$ cat config.mk
export PLATFORM = ihp-sg13g2
export DESIGN_NAME = intersection_controller
export DESIGN_NICKNAME = d
export VERILOG_FILES = /design/src/rtl/tlc_pkg.sv /design/src/rtl/rr_phase_select.sv /design/src/rtl/intersection_controller.sv
export SDC_FILE = /design/constraint.sdc
export NUM_CORES = 1
export LEC_CHECK = 0
export ABC_AREA = 1
export BUFFER_PORTS_ARGS = -buffer_cell sg13g2_buf_4
export CAP_MARGIN = 40
export CORE_ASPECT_RATIO = 1.2
export CORE_MARGIN = 18
export CORE_UTILIZATION = 45
export DETAILED_ROUTE_END_ITERATION = 8
export GPL_ROUTABILITY_DRIVEN = 0
export PLACE_DENSITY = 0.67
export SYNTH_ARGS = -nofsm -noshare
export SYNTH_HDL_FRONTEND = slang
export SYNTH_SLANG_ARGS = --single-unit
$ cat constraint.sdc
create_clock -name clk -period 2 [get_ports clk]
set_clock_uncertainty 0.1 [all_clocks]
set_input_delay 0 -clock clk [delete_from_list [all_inputs] [get_ports clk]]
set_output_delay 0 -clock clk [all_outputs]
set_load 0.005 [all_outputs]
$ cat src/rtl/tlc_pkg.sv
// Shared state encoding and default timing for the intersection controller.
package tlc_pkg;

    localparam logic [1:0] ST_GREEN   = 2'b00;
    localparam logic [1:0] ST_YELLOW  = 2'b01;
    localparam logic [1:0] ST_ALLRED  = 2'b10;
    localparam logic [1:0] ST_ILLEGAL = 2'b11;

    localparam int DEF_NUM_PHASES = 4;
    localparam int DEF_TIMER_W    = 8;
    localparam int DEF_GREEN_MIN  = 10;
    localparam int DEF_GREEN_MAX  = 30;
    localparam int DEF_YELLOW_CYC = 5;
    localparam int DEF_ALLRED_CYC = 2;
    localparam int DEF_WALK_CYC   = 6;

    function automatic int max_int(input int a, input int b);
        return (a > b) ? a : b;
    endfunction

endpackage

$ cat src/rtl/rr_phase_select.sv
// Round-robin phase picker: first phase with demand after cur_phase,
// otherwise simply the phase after cur_phase (wrapping for any NUM_PHASES).
module rr_phase_select
    import tlc_pkg::*;
#(
    parameter int NUM_PHASES = DEF_NUM_PHASES
) (
    input  logic [NUM_PHASES-1:0]         demand,
    input  logic [$clog2(NUM_PHASES)-1:0] cur_phase,
    output logic [$clog2(NUM_PHASES)-1:0] next_phase,
    output logic                          any_demand
);
    localparam int PW = $clog2(NUM_PHASES);

    logic [PW-1:0] idx_s;

    // Scan from farthest to nearest so the nearest demanding phase wins.
    always_comb begin
        idx_s      = PW'((int'(cur_phase) + 1) % NUM_PHASES);
        next_phase = idx_s;
        for (int k = NUM_PHASES; k >= 1; k--) begin
            idx_s      = PW'((int'(cur_phase) + k) % NUM_PHASES);
            next_phase = demand[idx_s] ? idx_s : next_phase;
        end
        any_demand = |demand;
    end

endmodule

$ cat src/rtl/intersection_controller.sv
// Multi-phase intersection controller: GREEN -> YELLOW -> ALLRED with gap-out,
// max-out and round-robin demand service. Macro PED_WALK_EN adds walk support.
module intersection_controller
    import tlc_pkg::*;
#(
    parameter int NUM_PHASES = DEF_NUM_PHASES,
    parameter int TIMER_W    = DEF_TIMER_W,
    parameter int GREEN_MIN  = DEF_GREEN_MIN,
    parameter int GREEN_MAX  = DEF_GREEN_MAX,
    parameter int YELLOW_CYC = DEF_YELLOW_CYC,
    parameter int ALLRED_CYC = DEF_ALLRED_CYC
`ifdef PED_WALK_EN
    ,
    parameter int WALK_CYC   = DEF_WALK_CYC
`endif
) (
    input  logic                          clk,
    input  logic                          reset_n,
    input  logic [NUM_PHASES-1:0]         req,
`ifdef PED_WALK_EN
    input  logic [NUM_PHASES-1:0]         ped_req,
    output logic [NUM_PHASES-1:0]         walk,
`endif
    output logic [NUM_PHASES-1:0]         red,
    output logic [NUM_PHASES-1:0]         yellow,
    output logic [NUM_PHASES-1:0]         green,
    output logic [$clog2(NUM_PHASES)-1:0] cur_phase,
    output logic [1:0]                    cur_state
);
    localparam int PW = $clog2(NUM_PHASES);

    localparam logic [TIMER_W-1:0]    T_GREEN_MIN = TIMER_W'(GREEN_MIN - 1);
    localparam logic [TIMER_W-1:0]    T_GREEN_MAX = TIMER_W'(GREEN_MAX - 1);
    localparam logic [TIMER_W-1:0]    T_YELLOW    = TIMER_W'(YELLOW_CYC - 1);
    localparam logic [TIMER_W-1:0]    T_ALLRED    = TIMER_W'(ALLRED_CYC - 1);
    localparam logic [TIMER_W-1:0]    T_ZERO      = {TIMER_W{1'b0}};
    localparam logic [TIMER_W-1:0]    T_ONE       = TIMER_W'(1);
    localparam logic [NUM_PHASES-1:0] P_ONES      = {NUM_PHASES{1'b1}};
    localparam logic [NUM_PHASES-1:0] P_ZERO      = {NUM_PHASES{1'b0}};
    localparam logic [NUM_PHASES-1:0] P_ONE       = NUM_PHASES'(1);

    if (NUM_PHASES < 2 || NUM_PHASES > 8) begin : g_bad_num_phases
        $error("NUM_PHASES must be in 2..8");
    end
    if (GREEN_MIN < 1 || GREEN_MAX < 1 || YELLOW_CYC < 1 || ALLRED_CYC < 1) begin : g_bad_zero_dur
        $error("durations must be non-zero");
    end
    if (GREEN_MAX < GREEN_MIN) begin : g_bad_green_range
        $error("GREEN_MAX must not be below GREEN_MIN");
    end
    if (longint'(GREEN_MAX) >= (longint'(1) << TIMER_W)) begin : g_bad_timer_w
        $error("GREEN_MAX does not fit in TIMER_W");
    end
    // The timer saturates at GREEN_MAX-1, so no other state may outlast green.
    if (YELLOW_CYC > GREEN_MAX || ALLRED_CYC > GREEN_MAX) begin : g_bad_short_max
        $error("YELLOW_CYC and ALLRED_CYC must not exceed GREEN_MAX");
    end

    logic [1:0]            state_q, state_d;
    logic [TIMER_W-1:0]    timer_q, timer_d;
    logic [PW-1:0]         phase_q, phase_d;
    logic [NUM_PHASES-1:0] demand_q, demand_d;
    logic [NUM_PHASES-1:0] red_q, red_d;
    logic [NUM_PHASES-1:0] yellow_q, yellow_d;
    logic [NUM_PHASES-1:0] green_q, green_d;

    logic [NUM_PHASES-1:0] svc_demand_s;
    logic [NUM_PHASES-1:0] cur_mask_s;
    logic [NUM_PHASES-1:0] next_mask_s;
    logic [NUM_PHASES-1:0] lamp_mask_s;
    logic [PW-1:0]         rr_next_s;
    logic                  rr_any_s;
    logic                  other_demand_s;
    logic                  min_met_s;
    logic                  max_out_s;
    logic                  gap_out_s;
    logic                  enter_green_s;
    logic [TIMER_W-1:0]    min_limit_s;

`ifdef PED_WALK_EN
    if (WALK_CYC < 1 || WALK_CYC > GREEN_MAX) begin : g_bad_walk
        $error("WALK_CYC must be in 1..GREEN_MAX");
    end

    localparam logic [TIMER_W-1:0] T_WALK     = TIMER_W'(WALK_CYC);
    localparam logic [TIMER_W-1:0] T_WALK_MIN = TIMER_W'(max_int(GREEN_MIN, WALK_CYC) - 1);

    logic [NUM_PHASES-1:0] ped_demand_q, ped_demand_d;
    logic [NUM_PHASES-1:0] walk_q, walk_d;
    logic                  walk_on_q, walk_on_d;

    assign svc_demand_s = demand_q | ped_demand_q;
    assign min_limit_s  = walk_on_q ? T_WALK_MIN : T_GREEN_MIN;
`else
    assign svc_demand_s = demand_q;
    assign min_limit_s  = T_GREEN_MIN;
`endif

    rr_phase_select #(
        .NUM_PHASES (NUM_PHASES)
    ) u_rr (
        .demand     (svc_demand_s),
        .cur_phase  (phase_q),
        .next_phase (rr_next_s),
        .any_demand (rr_any_s)
    );

    // Green termination qualifiers for the phase currently served.
    always_comb begin
        cur_mask_s     = P_ONE << phase_q;
        other_demand_s = rr_any_s & (|(svc_demand_s & ~cur_mask_s));
        max_out_s      = (timer_q >= T_GREEN_MAX);
        min_met_s      = (timer_q >= min_limit_s);
        gap_out_s      = min_met_s & ~req[phase_q] & other_demand_s;
    end

    // Next state, served phase, dwell timer and vehicle demand latch.
    always_comb begin
        state_d       = state_q;
        phase_d       = phase_q;
        enter_green_s = 1'b0;
        case (state_q)
            ST_GREEN: begin
                if (max_out_s || gap_out_s) begin
                    state_d = ST_YELLOW;
                end else begin
                    state_d = ST_GREEN;
                end
            end
            ST_YELLOW: begin
                if (timer_q >= T_YELLOW) begin
                    state_d = ST_ALLRED;
                end else begin
                    state_d = ST_YELLOW;
                end
            end
            ST_ALLRED: begin
                if (timer_q >= T_ALLRED) begin
                    state_d       = ST_GREEN;
                    phase_d       = rr_next_s;
                    enter_green_s = 1'b1;
                end else begin
                    state_d = ST_ALLRED;
                end
            end
            ST_ILLEGAL: state_d = ST_ALLRED;
            default:    state_d = ST_ALLRED;
        endcase

        // Clearing the phase entering green takes priority over a new request.
        next_mask_s = enter_green_s ? (P_ONE << rr_next_s) : P_ZERO;
        demand_d    = (demand_q | req) & ~next_mask_s;

        if (state_d != state_q) begin
            timer_d = T_ZERO;
        end else if (timer_q >= T_GREEN_MAX) begin
            timer_d = timer_q;
        end else begin
            timer_d = timer_q + T_ONE;
        end
    end

    // Lamp drives for the upcoming state, so the lamp flops track state_q exactly.
    always_comb begin
        lamp_mask_s = P_ONE << phase_d;
        case (state_d)
            ST_GREEN: begin
                green_d  = lamp_mask_s;
                yellow_d = P_ZERO;
                red_d    = ~lamp_mask_s;
            end
            ST_YELLOW: begin
                green_d  = P_ZERO;
                yellow_d = lamp_mask_s;
                red_d    = ~lamp_mask_s;
            end
            default: begin
                green_d  = P_ZERO;
                yellow_d = P_ZERO;
                red_d    = P_ONES;
            end
        endcase
    end

`ifdef PED_WALK_EN
    // Pedestrian demand latch and the walk window at the start of green.
    always_comb begin
        ped_demand_d = (ped_demand_q | ped_req) & ~next_mask_s;
        if (enter_green_s) begin
            walk_on_d = |((ped_demand_q | ped_req) & next_mask_s);
        end else if (state_d == ST_GREEN) begin
            walk_on_d = walk_on_q;
        end else begin
            walk_on_d = 1'b0;
        end
        if (walk_on_d && (state_d == ST_GREEN) && (timer_d < T_WALK)) begin
            walk_d = lamp_mask_s;
        end else begin
            walk_d = P_ZERO;
        end
    end

    // Pedestrian registers.
    always_ff @(posedge clk or negedge reset_n) begin
        if (!reset_n) begin
            ped_demand_q <= P_ZERO;
            walk_on_q    <= 1'b0;
            walk_q       <= P_ZERO;
        end else begin
            ped_demand_q <= ped_demand_d;
            walk_on_q    <= walk_on_d;
            walk_q       <= walk_d;
        end
    end

    assign walk = walk_q;
`endif

    // Controller registers; reset parks in all-red with the last phase as "served".
    always_ff @(posedge clk or negedge reset_n) begin
        if (!reset_n) begin
            state_q  <= ST_ALLRED;
            timer_q  <= T_ZERO;
            phase_q  <= PW'(NUM_PHASES - 1);
            demand_q <= P_ZERO;
            red_q    <= P_ONES;
            yellow_q <= P_ZERO;
            green_q  <= P_ZERO;
        end else begin
            state_q  <= state_d;
            timer_q  <= timer_d;
            phase_q  <= phase_d;
            demand_q <= demand_d;
            red_q    <= red_d;
            yellow_q <= yellow_d;
            green_q  <= green_d;
        end
    end

    assign red       = red_q;
    assign yellow    = yellow_q;
    assign green     = green_q;
    assign cur_phase = phase_q;
    assign cur_state = state_q;

endmodule

==> results_tabular.tex, run 1 <==
\begin{tabular}{lr}
\hline
Metric & Value \\
\hline
\multicolumn{2}{l}{\textbf{STA}} \\
\quad Worst slew slack as a fraction of its limit & 0.897 \\
\quad Final Slew Violations & 0 \\
\quad Number of hold-slack violations in the final timing report & 0 \\
\quad Least-Margin Pin Slew & 259 ps \\
\quad Final Critical Period & 1590 ps \\
\quad Max-fanout violation count & 0 \\
\quad Final cycle utilization of the critical path & 0.797 \\
\quad Setup repair after global routing missed its margin & no \\
\quad Setup TNS after final layout & 0 ps \\
\quad Final setup fails & 0 \\
\quad Highest Clock Rate & 0.627 GHz \\
\multicolumn{2}{l}{\textbf{Die}} \\
\quad Width of the chip & 103 um \\
\quad Total die area & 12000 sq um \\
\quad Number of well-tap cells placed & 0 \\
\quad Y dimension of the die & 117 um \\
\quad Placeable core region & 5300 sq um \\
\quad Ports placed on the boundary & 22 \\
\quad Initial core utilization & 0.461 \\
\quad FP Rows & 21 \\
\multicolumn{2}{l}{\textbf{Run}} \\
\quad Number of maximum-capacitance constraint violations & 0 \\
\multicolumn{2}{l}{\textbf{Synthesis}} \\
\quad Count of state elements after synthesis & 25 \\
\quad Area share of the leading cell type in the synthesized netlist & 0.502 \\
\quad Mapped Area & 2440 sq um \\
\quad Synth warnings & 1 \\
\quad Average size of a mapped cell & 15.0 sq um \\
\quad Most frequent cells after synthesis & nand2\_1 (32), dfrbpq\_1 (25), inv\_1 (23) \\
\quad Synth area leader & dfrbpq\_1 \\
\quad Gate Count Post-Synth & 163 \\
\quad Main flop type after synthesis & dfrbpq\_1 \\
\quad Synth top area cells & dfrbpq\_1 (50\%), nand2\_1 (9.5\%), nand3\_1 (6.7\%) \\
\quad Sequential area share after synthesis & 0.502 \\
\quad Synthesized netlist net count & 169 \\
\quad Number of library cell types mapped by synthesis & 22 \\
\quad Cell with the most instances after synthesis & nand2\_1 \\
\multicolumn{2}{l}{\textbf{Clocking}} \\
\quad Hold buffers post-CTS & 5 \\
\quad Clock latency on the worst-skew pair & 190 ps \\
\quad Post-cts gate resize count & 0 \\
\quad Clock-pin slew reported for the worst setup and hold paths after clock tree synthesis & 50 ps \\
\quad Deepest level of the CTS H-tree & 2 \\
\quad TritonCTS clock tree & done \\
\quad Clock root buffer master & buf\_4 \\
\quad Number of clock sinks & 25 \\
\quad Clock buffer depth & 2 \\
\quad Post CTS Setup Buffer Count & 0 \\
\quad TritonCTS Buffers & 5 \\
\multicolumn{2}{l}{\textbf{Min path}} \\
\quad Hold crit path type & reg -> reg \\
\multicolumn{2}{l}{\textbf{Placed design}} \\
\quad I/O Buffers & 21 \\
\quad \# placed instances & 188 \\
\quad HPWL after DPL & 3.09 mm \\
\multicolumn{2}{l}{\textbf{Critical path}} \\
\quad Cell class contributing the biggest share of worst-path delay & simple AND/OR/NAND/NOR gates \\
\quad Max Fanout on Critical Path & 8 \\
\quad Arrival time of the worst setup path & 1550 ps \\
\quad Worst Setup Start Kind & flop \\
\quad Cell Chain, Critical Path & buf\_1 -> nand2\_1 -> nand2\_1 -> inv\_1 -> nand2\_1 -> nor2b\_2 -> nand3\_1 -> nand3\_1 -> nand3\_1 -> nor3\_1 \\
\quad Worst path slowest cell & dfrbpq\_1 \\
\quad Start-to-end type of the worst setup path & reg -> reg \\
\quad Longest individual stage delay on the worst path & 280 ps \\
\quad Worst path bufs/invs & 2 \\
\quad Required time at the endpoint of the critical path & 1950 ps \\
\quad Kind of end point of the critical path & flop \\
\multicolumn{2}{l}{\textbf{Finish}} \\
\quad Number of antenna cells inserted & 0 \\
\quad Synthesis-to-layout area growth & 18.4\% \\
\quad Post-layout instance count excluding filler cells & 201 \\
\quad Fraction of final layout cells sized beyond drive strength 1 & 0.229 \\
\quad Number of nets in the layout & 206 \\
\multicolumn{2}{l}{\textbf{Detailed routing}} \\
\quad Drt via density & 5.63 \\
\quad Wirelength per Cell & 20.2 um \\
\quad Routed Antenna Nets & 0 \\
\quad Metal3 routed wirelength & 1.57 mm \\
\quad DRC errors left & 0 \\
\quad Routed length on Metal4 & 107 um \\
\quad Wire length after detailed routing & 4.06 mm \\
\quad Uppermost layer routed & Metal4 \\
\quad Number of DRC markers after the initial detailed-route iteration & 114 \\
\quad Drt first pass iters & 4 \\
\quad Total number of vias & 1131 \\
\quad Metal2 WL & 2.38 mm \\
\multicolumn{2}{l}{\textbf{Global routing}} \\
\quad Total global-route track usage & 0.0528 \\
\quad Pin count of the biggest net entering global routing & 9 \\
\quad Global-route wire length before repair & 6.96 mm \\
\quad Vias in the first global route & 1165 \\
\quad Congestion Overflow GR & 0 \\
\quad Antenna violations before repair & 0 \\
\multicolumn{2}{l}{\textbf{Outcome}} \\
\quad Run status & finished, final reports clean \\
\multicolumn{2}{l}{\textbf{Pwr}} \\
\quad Maximum ir drop on the vdd rail & 5570 uV \\
\quad Power density over cell area & 750 nW/um\^{}2 \\
\quad Static leakage & 169 nW \\
\hline
\end{tabular}
[placed cells by master (no fill, tap or decap)]
cell type / n
nand2_1: 32
buf_1: 7
inv_8: 2
nor2b_2: 1
buf_4: 26
nor2_2: 2
nand2_2: 13
o21ai_1: 4
a22oi_1: 5
nand3b_1: 1
nand3_1: 18
inv_1: 26
xnor2_1: 1
inv_2: 1
nor3_2: 1
nor2_1: 13
dlygate4sd3_1: 5
xor2_1: 1
nor2b_1: 6
a21oi_1: 1
nor3_1: 10
dfrbpq_1: 25
[state kept, by name (all words and copies together), names as in the netlist]
register	flops
green	4
cur_state	2
demand_q	4
timer_q	5
cur_phase	2
red	4
yellow	4
[area by class of cell]
type                       instances  area [sq um]
clock buffer                       5          72.6
timing repair buffer              33           437
sequential                        25          1220
fill                             292          2410
clock inverter                     3          16.3
multi-input combinational        109           969
inverter                          26           169
[power breakdown]
group / internal (mW) / switching [mW]
sequential: 0.927 / 0.0979
clock: 0.0969 / 0.105
combinational: 0.390 / 0.549
total: 1.41 / 0.752
[final timing paths]
| path | to | slack [ps] | depth (start not counted) | start |
|---|---|---|---|---|
| max | green[0] | 410 | 10 | cur_phase[0] |
| min | timer_q[0] | 190 | 1 | timer_q[0] |
| max reg2reg | green[0] | 410 | 10 | cur_phase[0] |
| min reg2reg | timer_q[0] | 190 | 1 | timer_q[0] |
| max in group asynchronous | green[3] | 1270 | 3 | reset_n |
| min in group asynchronous | red[2] | 260 | 2 | reset_n |
[stage by stage]
stage | util | setup slack, ps | power, mW | area, sq um | hold slack (ps)
finish | 0.545 | 406 | 2.17 | 2890 | 193
global route | 0.545 | 271 | 2.33 | 2890 | 205
CTS | 0.545 | 431 | 2.17 | 2890 | 197
detailed placement | 0.513 | 445 | 1.96 | 2720 | 84.6
global placement | 0.513 | 480 | 1.93 | 2720 | 82.2
floorplan | - | 741 | 1.72 | 2440 | -2.99
[metal layers]
metal | global-route usage | vias up
Metal3 | 0.0719 | 24
Metal5 | 0 | -
Metal2 | 0.150 | 497
Metal4 | 0 | 0
Metal1 | - | 610
[cell families after synthesis]
group,share of synthesized area
simple gates,0.344
xor+xnor,0.0119
compound gates,0.0408
flops,0.502
buf+inv,0.101
(Power assumes the default switching activity.)
==> inputs of run 2 (changes only) <==
ABC_AREA = 0   (was 1)
PLACE_DENSITY = 0.68   (was 0.67)
clock period = 1.6 ns   (was 2 ns; I/O delays follow)
==> run 2 against run 1 <==
Die area decreased by 5.0%. Sequential share of layout area increased by 3.2 points. Routed wire length decreased by 7.1%. Critical path depth decreased by 3. Worst setup slack got worse by 160 ps. Register-to-register slack got worse by 160 ps. Clock power increased by 28%. Global-route usage decreased by 0.22 points. Area after synthesis decreased by 7.4%. Fmax increased by 18%. Hold slack improved by 65 ps. Critical path type unchanged.
==> results_tabular.tex, run 2 <==
\begin{tabular}{lr}
\hline
Metric & Value \\
\hline
\multicolumn{2}{l}{\textbf{Critical path}} \\
\quad Required time at the endpoint of the critical path & 1570 ps (-380 ps) \\
\quad Worst Setup Start Kind & flop \\
\quad Start-to-end type of the worst setup path & reg -> reg \\
\quad Kind of end point of the critical path & flop \\
\quad Worst setup startpoint & cur\_phase[1] \\
\quad Arrival time of the worst setup path & 1320 ps (-230 ps) \\
\quad Launch instance of the worst register-to-register path & cur\_phase[1] \\
\quad Max Fanout on Critical Path & 8 (unchanged) \\
\multicolumn{2}{l}{\textbf{Synthesis}} \\
\quad Mapped Area & 2260 sq um (-7.4\%) \\
\quad Sequential area share after synthesis & 0.542 (+0.0399) \\
\quad Average size of a mapped cell & 17.1 sq um (+14\%) \\
\quad Main flop type after synthesis & dfrbpq\_1 \\
\quad Synth area leader & dfrbpq\_1 \\
\quad Synth top area cells & dfrbpq\_1 (54\%), nor2\_1 (7.7\%), a22oi\_1 (4.3\%) \\
\quad Count of state elements after synthesis & 25 (unchanged) \\
\quad Area share of the leading cell type in the synthesized netlist & 0.542 (+0.0399) \\
\quad Number of library cell types mapped by synthesis & 27 (+23\%) \\
\quad Cell with the most instances after synthesis & dfrbpq\_1 \\
\quad Synthesized netlist net count & 138 (-18\%) \\
\quad Gate Count Post-Synth & 132 (-19\%) \\
\quad Most frequent cells after synthesis & dfrbpq\_1 (25), nor2\_1 (24), inv\_1 (11) \\
\quad Synth warnings & 1 (unchanged) \\
\multicolumn{2}{l}{\textbf{Clocking}} \\
\quad Hold buffers post-CTS & 5 (unchanged) \\
\quad Clock latency on the worst-skew pair & 200 ps (about the same) \\
\quad TritonCTS clock tree & done \\
\quad Deepest level of the CTS H-tree & 2 (unchanged) \\
\quad Number of clock sinks & 25 (unchanged) \\
\quad Post CTS Setup Buffer Count & 0 (unchanged) \\
\quad Clock root buffer master & buf\_4 \\
\quad Clock-pin slew reported for the worst setup and hold paths after clock tree synthesis & 50 ps (about the same) \\
\quad Clock buffer depth & 2 (unchanged) \\
\quad TritonCTS Buffers & 5 (unchanged) \\
\quad Post-cts gate resize count & 0 (unchanged) \\
\multicolumn{2}{l}{\textbf{Pwr}} \\
\quad Static leakage & 150 nW (-11\%) \\
\quad Maximum ir drop on the vdd rail & 4000 uV (-28\%) \\
\quad Power consumption & 2.36 mW (+9.0\%) \\
\quad Power density over cell area & 879 nW/um\^{}2 (+17\%) \\
\multicolumn{2}{l}{\textbf{STA}} \\
\quad Highest Clock Rate & 0.740 GHz (+18\%) \\
\quad Worst slew slack as a fraction of its limit & 0.911 (+0.0142) \\
\quad Final Critical Period & 1350 ps (-243 ps) \\
\quad Number of hold-slack violations in the final timing report & 0 (unchanged) \\
\quad Smallest hold slack & 258 ps (+64.7 ps) \\
\quad Final Slew Violations & 0 (unchanged) \\
\quad Final cycle utilization of the critical path & 0.844 (+0.0473) \\
\quad Least setup slack across all paths after layout & 249 ps (-157 ps) \\
\quad Max-fanout violation count & 0 (unchanged) \\
\quad Setup TNS after final layout & 0 ps (unchanged) \\
\quad Setup repair after global routing missed its margin & no \\
\quad Least-Margin Pin Slew & 223 ps (-35.5 ps) \\
\quad Final setup fails & 0 (unchanged) \\
\multicolumn{2}{l}{\textbf{Die}} \\
\quad Initial core utilization & 0.465 (+0.00415) \\
\quad Ports placed on the boundary & 22 (unchanged) \\
\quad Total die area & 11400 sq um (-5.0\%) \\
\quad Y dimension of the die & 114 um (-2.6\%) \\
\quad FP Rows & 20 (-4.8\%) \\
\quad Width of the chip & 101 um (-2.4\%) \\
\quad Number of well-tap cells placed & 0 (unchanged) \\
\quad Placeable core region & 4860 sq um (-8.2\%) \\
\multicolumn{2}{l}{\textbf{Finish}} \\
\quad Area of combinational cells with multiple inputs & 882 sq um (-9.0\%) \\
\quad Largest register by flop count & timer\_q \\
\quad Final cell utilization of the core & 0.552 (+0.00685) \\
\quad Number of antenna cells inserted & 0 (unchanged) \\
\quad Filler Cells Inserted & 286 (-2.1\%) \\
\quad Layout Cell Area excl Fill & 2690 sq um (-7.0\%) \\
\quad Highest-count cells in the layout ignoring fill and taps & buf\_4 (26), dfrbpq\_1 (25), nor2\_1 (24) \\
\quad Number of nets in the layout & 173 (-16\%) \\
\quad Max FFs per register & 5 (unchanged) \\
\quad Post-layout instance count excluding filler cells & 168 (-16\%) \\
\quad Most frequent standard cell in the layout excluding fill and tap cells & buf\_4 \\
\quad Fraction of final layout cells sized beyond drive strength 1 & 0.202 (-0.0265) \\
\quad Synthesis-to-layout area growth & 18.8\% \\
\quad Area of all sequential standard cells & 1220 sq um (unchanged) \\
\multicolumn{2}{l}{\textbf{Detailed routing}} \\
\quad Wirelength per Cell & 22.4 um (+11\%) \\
\quad DRC errors left & 0 (unchanged) \\
\quad Drt via density & 6.01 (+6.8\%) \\
\quad Drt first pass iters & 4 (unchanged) \\
\quad Wire length after detailed routing & 3.77 mm (-7.1\%) \\
\quad Number of DRC markers after the initial detailed-route iteration & 51 (-55\%) \\
\quad Total number of vias & 1010 (-11\%) \\
\quad Routed Antenna Nets & 0 (unchanged) \\
\multicolumn{2}{l}{\textbf{Placed design}} \\
\quad I/O Buffers & 21 (unchanged) \\
\quad Placed standard-cell area & 2510 sq um (-7.5\%) \\
\quad \# placed instances & 155 (-18\%) \\
\quad Worst slack at placement & 280 ps (-164 ps) \\
\quad HPWL after DPL & 2.91 mm (-5.9\%) \\
\multicolumn{2}{l}{\textbf{Global routing}} \\
\quad Global Route Metal2 Usage & 0.138 (-0.0119) \\
\quad Global-route wire length before repair & 6.14 mm (-12\%) \\
\quad Routing usage on Metal3 & 0.0719 (about the same) \\
\quad Pin count of the biggest net entering global routing & 9 (unchanged) \\
\quad Busiest layer in global routing & Metal2 \\
\quad Routing usage on Metal4 & 0 (unchanged) \\
\quad Antenna violations before repair & 0 (unchanged) \\
\quad Vias in the first global route & 1009 (-13\%) \\
\quad Total global-route track usage & 0.0506 (-0.00220) \\
\quad Congestion Overflow GR & 0 (unchanged) \\
\multicolumn{2}{l}{\textbf{Run}} \\
\quad Number of maximum-capacitance constraint violations & 0 (unchanged) \\
\multicolumn{2}{l}{\textbf{Min path}} \\
\quad Worst min-delay path startpoint & req[3] \\
\quad Hold crit path type & in -> reg \\
\multicolumn{2}{l}{\textbf{Outcome}} \\
\quad Run status & finished, final reports clean \\
\hline
\end{tabular}
[run 2: cell types whose count changed in the layout (fill, tap and decap cells not counted), moves of 5 or more]
cell / delta
inv_1: -12
nand2_2: -12
nand3_1: -14
nor3_1: -5
nor2_1: +11
a21oi_1: +7
nand2_1: -26
[run 2: power by group]
part           internal, mW  switching, mW  total (mW)
combinational         0.403          0.412       0.815
clock                 0.121          0.138       0.259
sequential             1.15          0.142        1.29
[run 2: final cells by class]
class	instances	area share
flip-flops and latches	25	0.456
repair buffers	32	0.160
multi-input cells	92	0.328
inverters	11	0.0223
clock buffers	5	0.0270
clock inverters	3	0.00608
[run 2: cells by family after synthesis]
family,synth area share
mux,0.00803
flops,0.542
buf+inv,0.0682
compound gates,0.109
xor+xnor,0.0257
simple gates,0.247
[run 2: final timing paths]
kind                                end  slack [ps]  cells past startpoint
setup / recovery                 red[1]         250                      7
hold / removal              demand_q[3]         260                      4
max in group asynchronous    timer_q[0]         840                      3
setup reg to reg                 red[1]         250                      7
hold reg to reg             demand_q[0]         270                      2
min in group asynchronous  cur_phase[1]         270                      2
[run 2: metal layers]
| layer | up-vias | routed length (um) |
|---|---|---|
| Metal1 | 532 | - |
| Metal2 | 458 | 2150 |
| Metal3 | 20 | 1550 |
| Metal4 | 0 | 75 |
| Metal5 | - | 0 |
[run 2: critical path, cell delays in order (launching register included)]
cell	delay, ps
dfrbpq_1	270
buf_1	150
nand2_1	90
a22oi_1	120
nor2_1	70
nand2b_1	160
a22oi_1	190
nor2_1	70
==> inputs of run 3 (changes only) <==
PLACE_DENSITY = 0.7   (was 0.68)
clock period = 1.23 ns   (was 1.6 ns; I/O delays follow)
==> run 3 against run 2 <==
Cell count rose by 11%. Via count rose by 9.2%. Total power rose by 46%. Register-to-register slack got worse by 220 ps. Critical path depth fell by 1. Flip-flop and latch count did not move. Clock power rose by 27%. Critical path type unchanged. Critical endpoint is now yellow[0].
==> results_tabular.tex, run 3 (synthesis results as in run 2) <==
\begin{tabular}{lr}
\hline
Metric & Value \\
\hline
\multicolumn{2}{l}{\textbf{STA}} \\
\quad Final Slew Violations & 0 (unchanged) \\
\quad Highest Clock Rate & 0.830 GHz (+12\%) \\
\quad Final Critical Period & 1210 ps (-146 ps) \\
\quad Final setup fails & 0 (unchanged) \\
\quad Number of hold-slack violations in the final timing report & 0 (unchanged) \\
\quad Smallest hold slack & 253 ps (-4.78 ps) \\
\quad Least-Margin Pin Slew & 231 ps (+7.61 ps) \\
\quad Max-fanout violation count & 0 (unchanged) \\
\quad Worst slew slack as a fraction of its limit & 0.908 (-0.00304) \\
\quad Final cycle utilization of the critical path & 0.980 (+0.136) \\
\quad Setup repair after global routing missed its margin & yes \\
\multicolumn{2}{l}{\textbf{Critical path}} \\
\quad R2R depth & 6 (-1) \\
\quad Worst Setup Start Kind & flop \\
\quad Endpoint of the worst-slack reg-to-reg timing path & yellow[0] \\
\quad Kind of end point of the critical path & flop \\
\quad R2r setup slk & 20 ps (-220 ps) \\
\quad Max Fanout on Critical Path & 6 (-2) \\
\quad Launch instance of the worst register-to-register path & cur\_phase[0] \\
\quad Start-to-end type of the worst setup path & reg -> reg \\
\quad Required time at the endpoint of the critical path & 1200 ps (-370 ps) \\
\quad Arrival time of the worst setup path & 1180 ps (-140 ps) \\
\multicolumn{2}{l}{\textbf{Die}} \\
\quad Width of the chip & 101 um (unchanged) \\
\quad Ports placed on the boundary & 22 (unchanged) \\
\quad Placeable core region & 4860 sq um (unchanged) \\
\quad Total die area & 11400 sq um (unchanged) \\
\quad Number of well-tap cells placed & 0 (unchanged) \\
\quad Y dimension of the die & 114 um (unchanged) \\
\quad FP Rows & 20 (unchanged) \\
\quad Initial core utilization & 0.465 (unchanged) \\
\multicolumn{2}{l}{\textbf{Placed design}} \\
\quad I/O Buffers & 21 (unchanged) \\
\quad HPWL after DPL & 3.13 mm (+7.6\%) \\
\multicolumn{2}{l}{\textbf{Outcome}} \\
\quad Run status & finished, final reports clean \\
\multicolumn{2}{l}{\textbf{Pwr}} \\
\quad Fraction of power spent switching nets & 0.299 (+0.00591) \\
\quad Maximum ir drop on the vdd rail & 11900 uV (+200\%) \\
\quad Static leakage & 141 nW (-5.9\%) \\
\quad Power density over cell area & 1160 nW/um\^{}2 (+32\%) \\
\quad Sequential fraction of design power & 0.483 (-0.062) \\
\quad Internal cell power & 2.41 mW (+44\%) \\
\quad Combinational share of power & 0.421 (+0.076) \\
\quad Portion of total power attributed to the clock network & 0.096 (-0.014) \\
\quad Net switching component of the power & 1.03 mW (+49\%) \\
\multicolumn{2}{l}{\textbf{Clocking}} \\
\quad Deepest level of the CTS H-tree & 2 (unchanged) \\
\quad Clock latency on the worst-skew pair & 190 ps (about the same) \\
\quad TritonCTS clock tree & done \\
\quad Clock buffer depth & 2 (unchanged) \\
\quad Number of clock sinks & 25 (unchanged) \\
\quad TritonCTS Buffers & 5 (unchanged) \\
\quad Clock root buffer master & buf\_4 \\
\quad Clock-pin slew reported for the worst setup and hold paths after clock tree synthesis & 50 ps (about the same) \\
\multicolumn{2}{l}{\textbf{Detailed routing}} \\
\quad Wirelength per Cell & 22.5 um (+0.27\%) \\
\quad Drt via density & 5.93 (-1.4\%) \\
\quad Drt first pass iters & 4 (unchanged) \\
\quad Total number of vias & 1103 (+9.2\%) \\
\quad DRC errors left & 0 (unchanged) \\
\quad Wire length after detailed routing & 4.18 mm (+11\%) \\
\quad Number of DRC markers after the initial detailed-route iteration & 98 (+92\%) \\
\quad Routed Antenna Nets & 0 (unchanged) \\
\multicolumn{2}{l}{\textbf{Global routing}} \\
\quad Total global-route track usage & 0.0535 (+0.00282) \\
\quad Antenna violations before repair & 0 (unchanged) \\
\quad Pin count of the biggest net entering global routing & 9 (unchanged) \\
\quad Congestion Overflow GR & 0 (unchanged) \\
\quad Global-route wire length before repair & 6.65 mm (+8.3\%) \\
\quad Vias in the first global route & 1100 (+9.0\%) \\
\multicolumn{2}{l}{\textbf{Finish}} \\
\quad Final cell utilization of the core & 0.608 (+0.0560) \\
\quad Filler Cells Inserted & 249 (-13\%) \\
\quad Most frequent standard cell in the layout excluding fill and tap cells & buf\_4 \\
\quad Fraction of final layout cells sized beyond drive strength 1 & 0.344 (+0.142) \\
\quad Synthesis-to-layout area growth & 30.8\% \\
\quad Largest register by flop count & timer\_q \\
\quad Highest-count cells in the layout ignoring fill and taps & buf\_4 (27), dfrbpq\_1 (20), buf\_1 (19) \\
\quad Number of antenna cells inserted & 0 (unchanged) \\
\quad Number of nets in the layout & 191 (+10\%) \\
\quad Max FFs per register & 5 (unchanged) \\
\multicolumn{2}{l}{\textbf{Min path}} \\
\quad Hold crit path type & reg -> reg \\
\quad End of the worst hold path & demand\_q[3] \\
\quad Worst min-delay path startpoint & demand\_q[3] \\
\quad Hold depth & 2 (-2) \\
\multicolumn{2}{l}{\textbf{Run}} \\
\quad Number of maximum-capacitance constraint violations & 0 (unchanged) \\
\hline
\end{tabular}
-- run 3: cell count changes in the layout (fill, tap and decap cells not counted), sizes merged --
cell and delta:
buf +18
-- run 3: what timing repair did --
item	in CTS	in global routing
hold endpoints to repair	9	0
pin swaps	2	12
resized for setup	2	30
setup endpoints to repair	4	23
hold buffers	5	0
setup buffers	0	5
-- run 3: metal layers --
layer	share of wire	up-vias	track usage	wire length, um
Metal4	0.055	2	0	232
Metal5	0.00072	-	0	3
Metal2	0.54	488	0.141	2260
Metal3	0.40	45	0.0798	1690
Metal1	-	568	-	-
-- run 3: through the flow --
step           setup WS [ps]  area [sq um]  power (mW)  TNS, ps  std cells
6_report                24.5          2960        3.44        0        186
5_1_grt                -35.2          2960        3.64     -333        186
4_1_cts                 6.49          2790        3.20        0        181
3_5_place_dp           -4.95          2620        2.84    -4.95        168
3_3_place_gp           -5.40          2620        2.81    -5.40        168
2_1_floorplan            136          2260        2.45        0        132
-- run 3: worst max-delay path by stage --
stage / start / end / slack [ps]
2_1_floorplan: demand_q[3] / yellow[0] / 140
3_3_place_gp: cur_phase[1] / green[0] / -5
3_5_place_dp: cur_phase[1] / green[0] / -5
4_1_cts: cur_phase[1] / green[0] / 6
5_1_grt: cur_phase[0] / yellow[0] / -40
6_report: cur_phase[0] / yellow[0] / 20
-- run 3: power groups by stage --
stage               Combinational, mW  Clock, mW  Sequential (mW)
global route                     1.59      0.371             1.68
CTS                              1.22      0.339             1.64
detailed placement               1.20          0             1.64
floorplan                       0.835          0             1.61
finish                           1.45      0.330             1.66
global placement                 1.17          0             1.64
-- run 3: worst max-delay path, cell delays in order (launching register included) --
cell,delay (ps)
dfrbpq_2,220
buf_1,90
a21o_1,120
a22oi_1,110
and4_2,230
a22oi_1,130
nor2_2,80
-- run 3: final cells by class --
class / instances / area, sq um / share of cell area
clock buffers: 5 / 72.6 / 0.0245
clock inverters: 3 / 16.3 / 0.00552
inverters: 11 / 59.9 / 0.0202
multi-input cells: 92 / 956 / 0.323
flip-flops and latches: 25 / 1230 / 0.417
repair buffers: 50 / 619 / 0.209
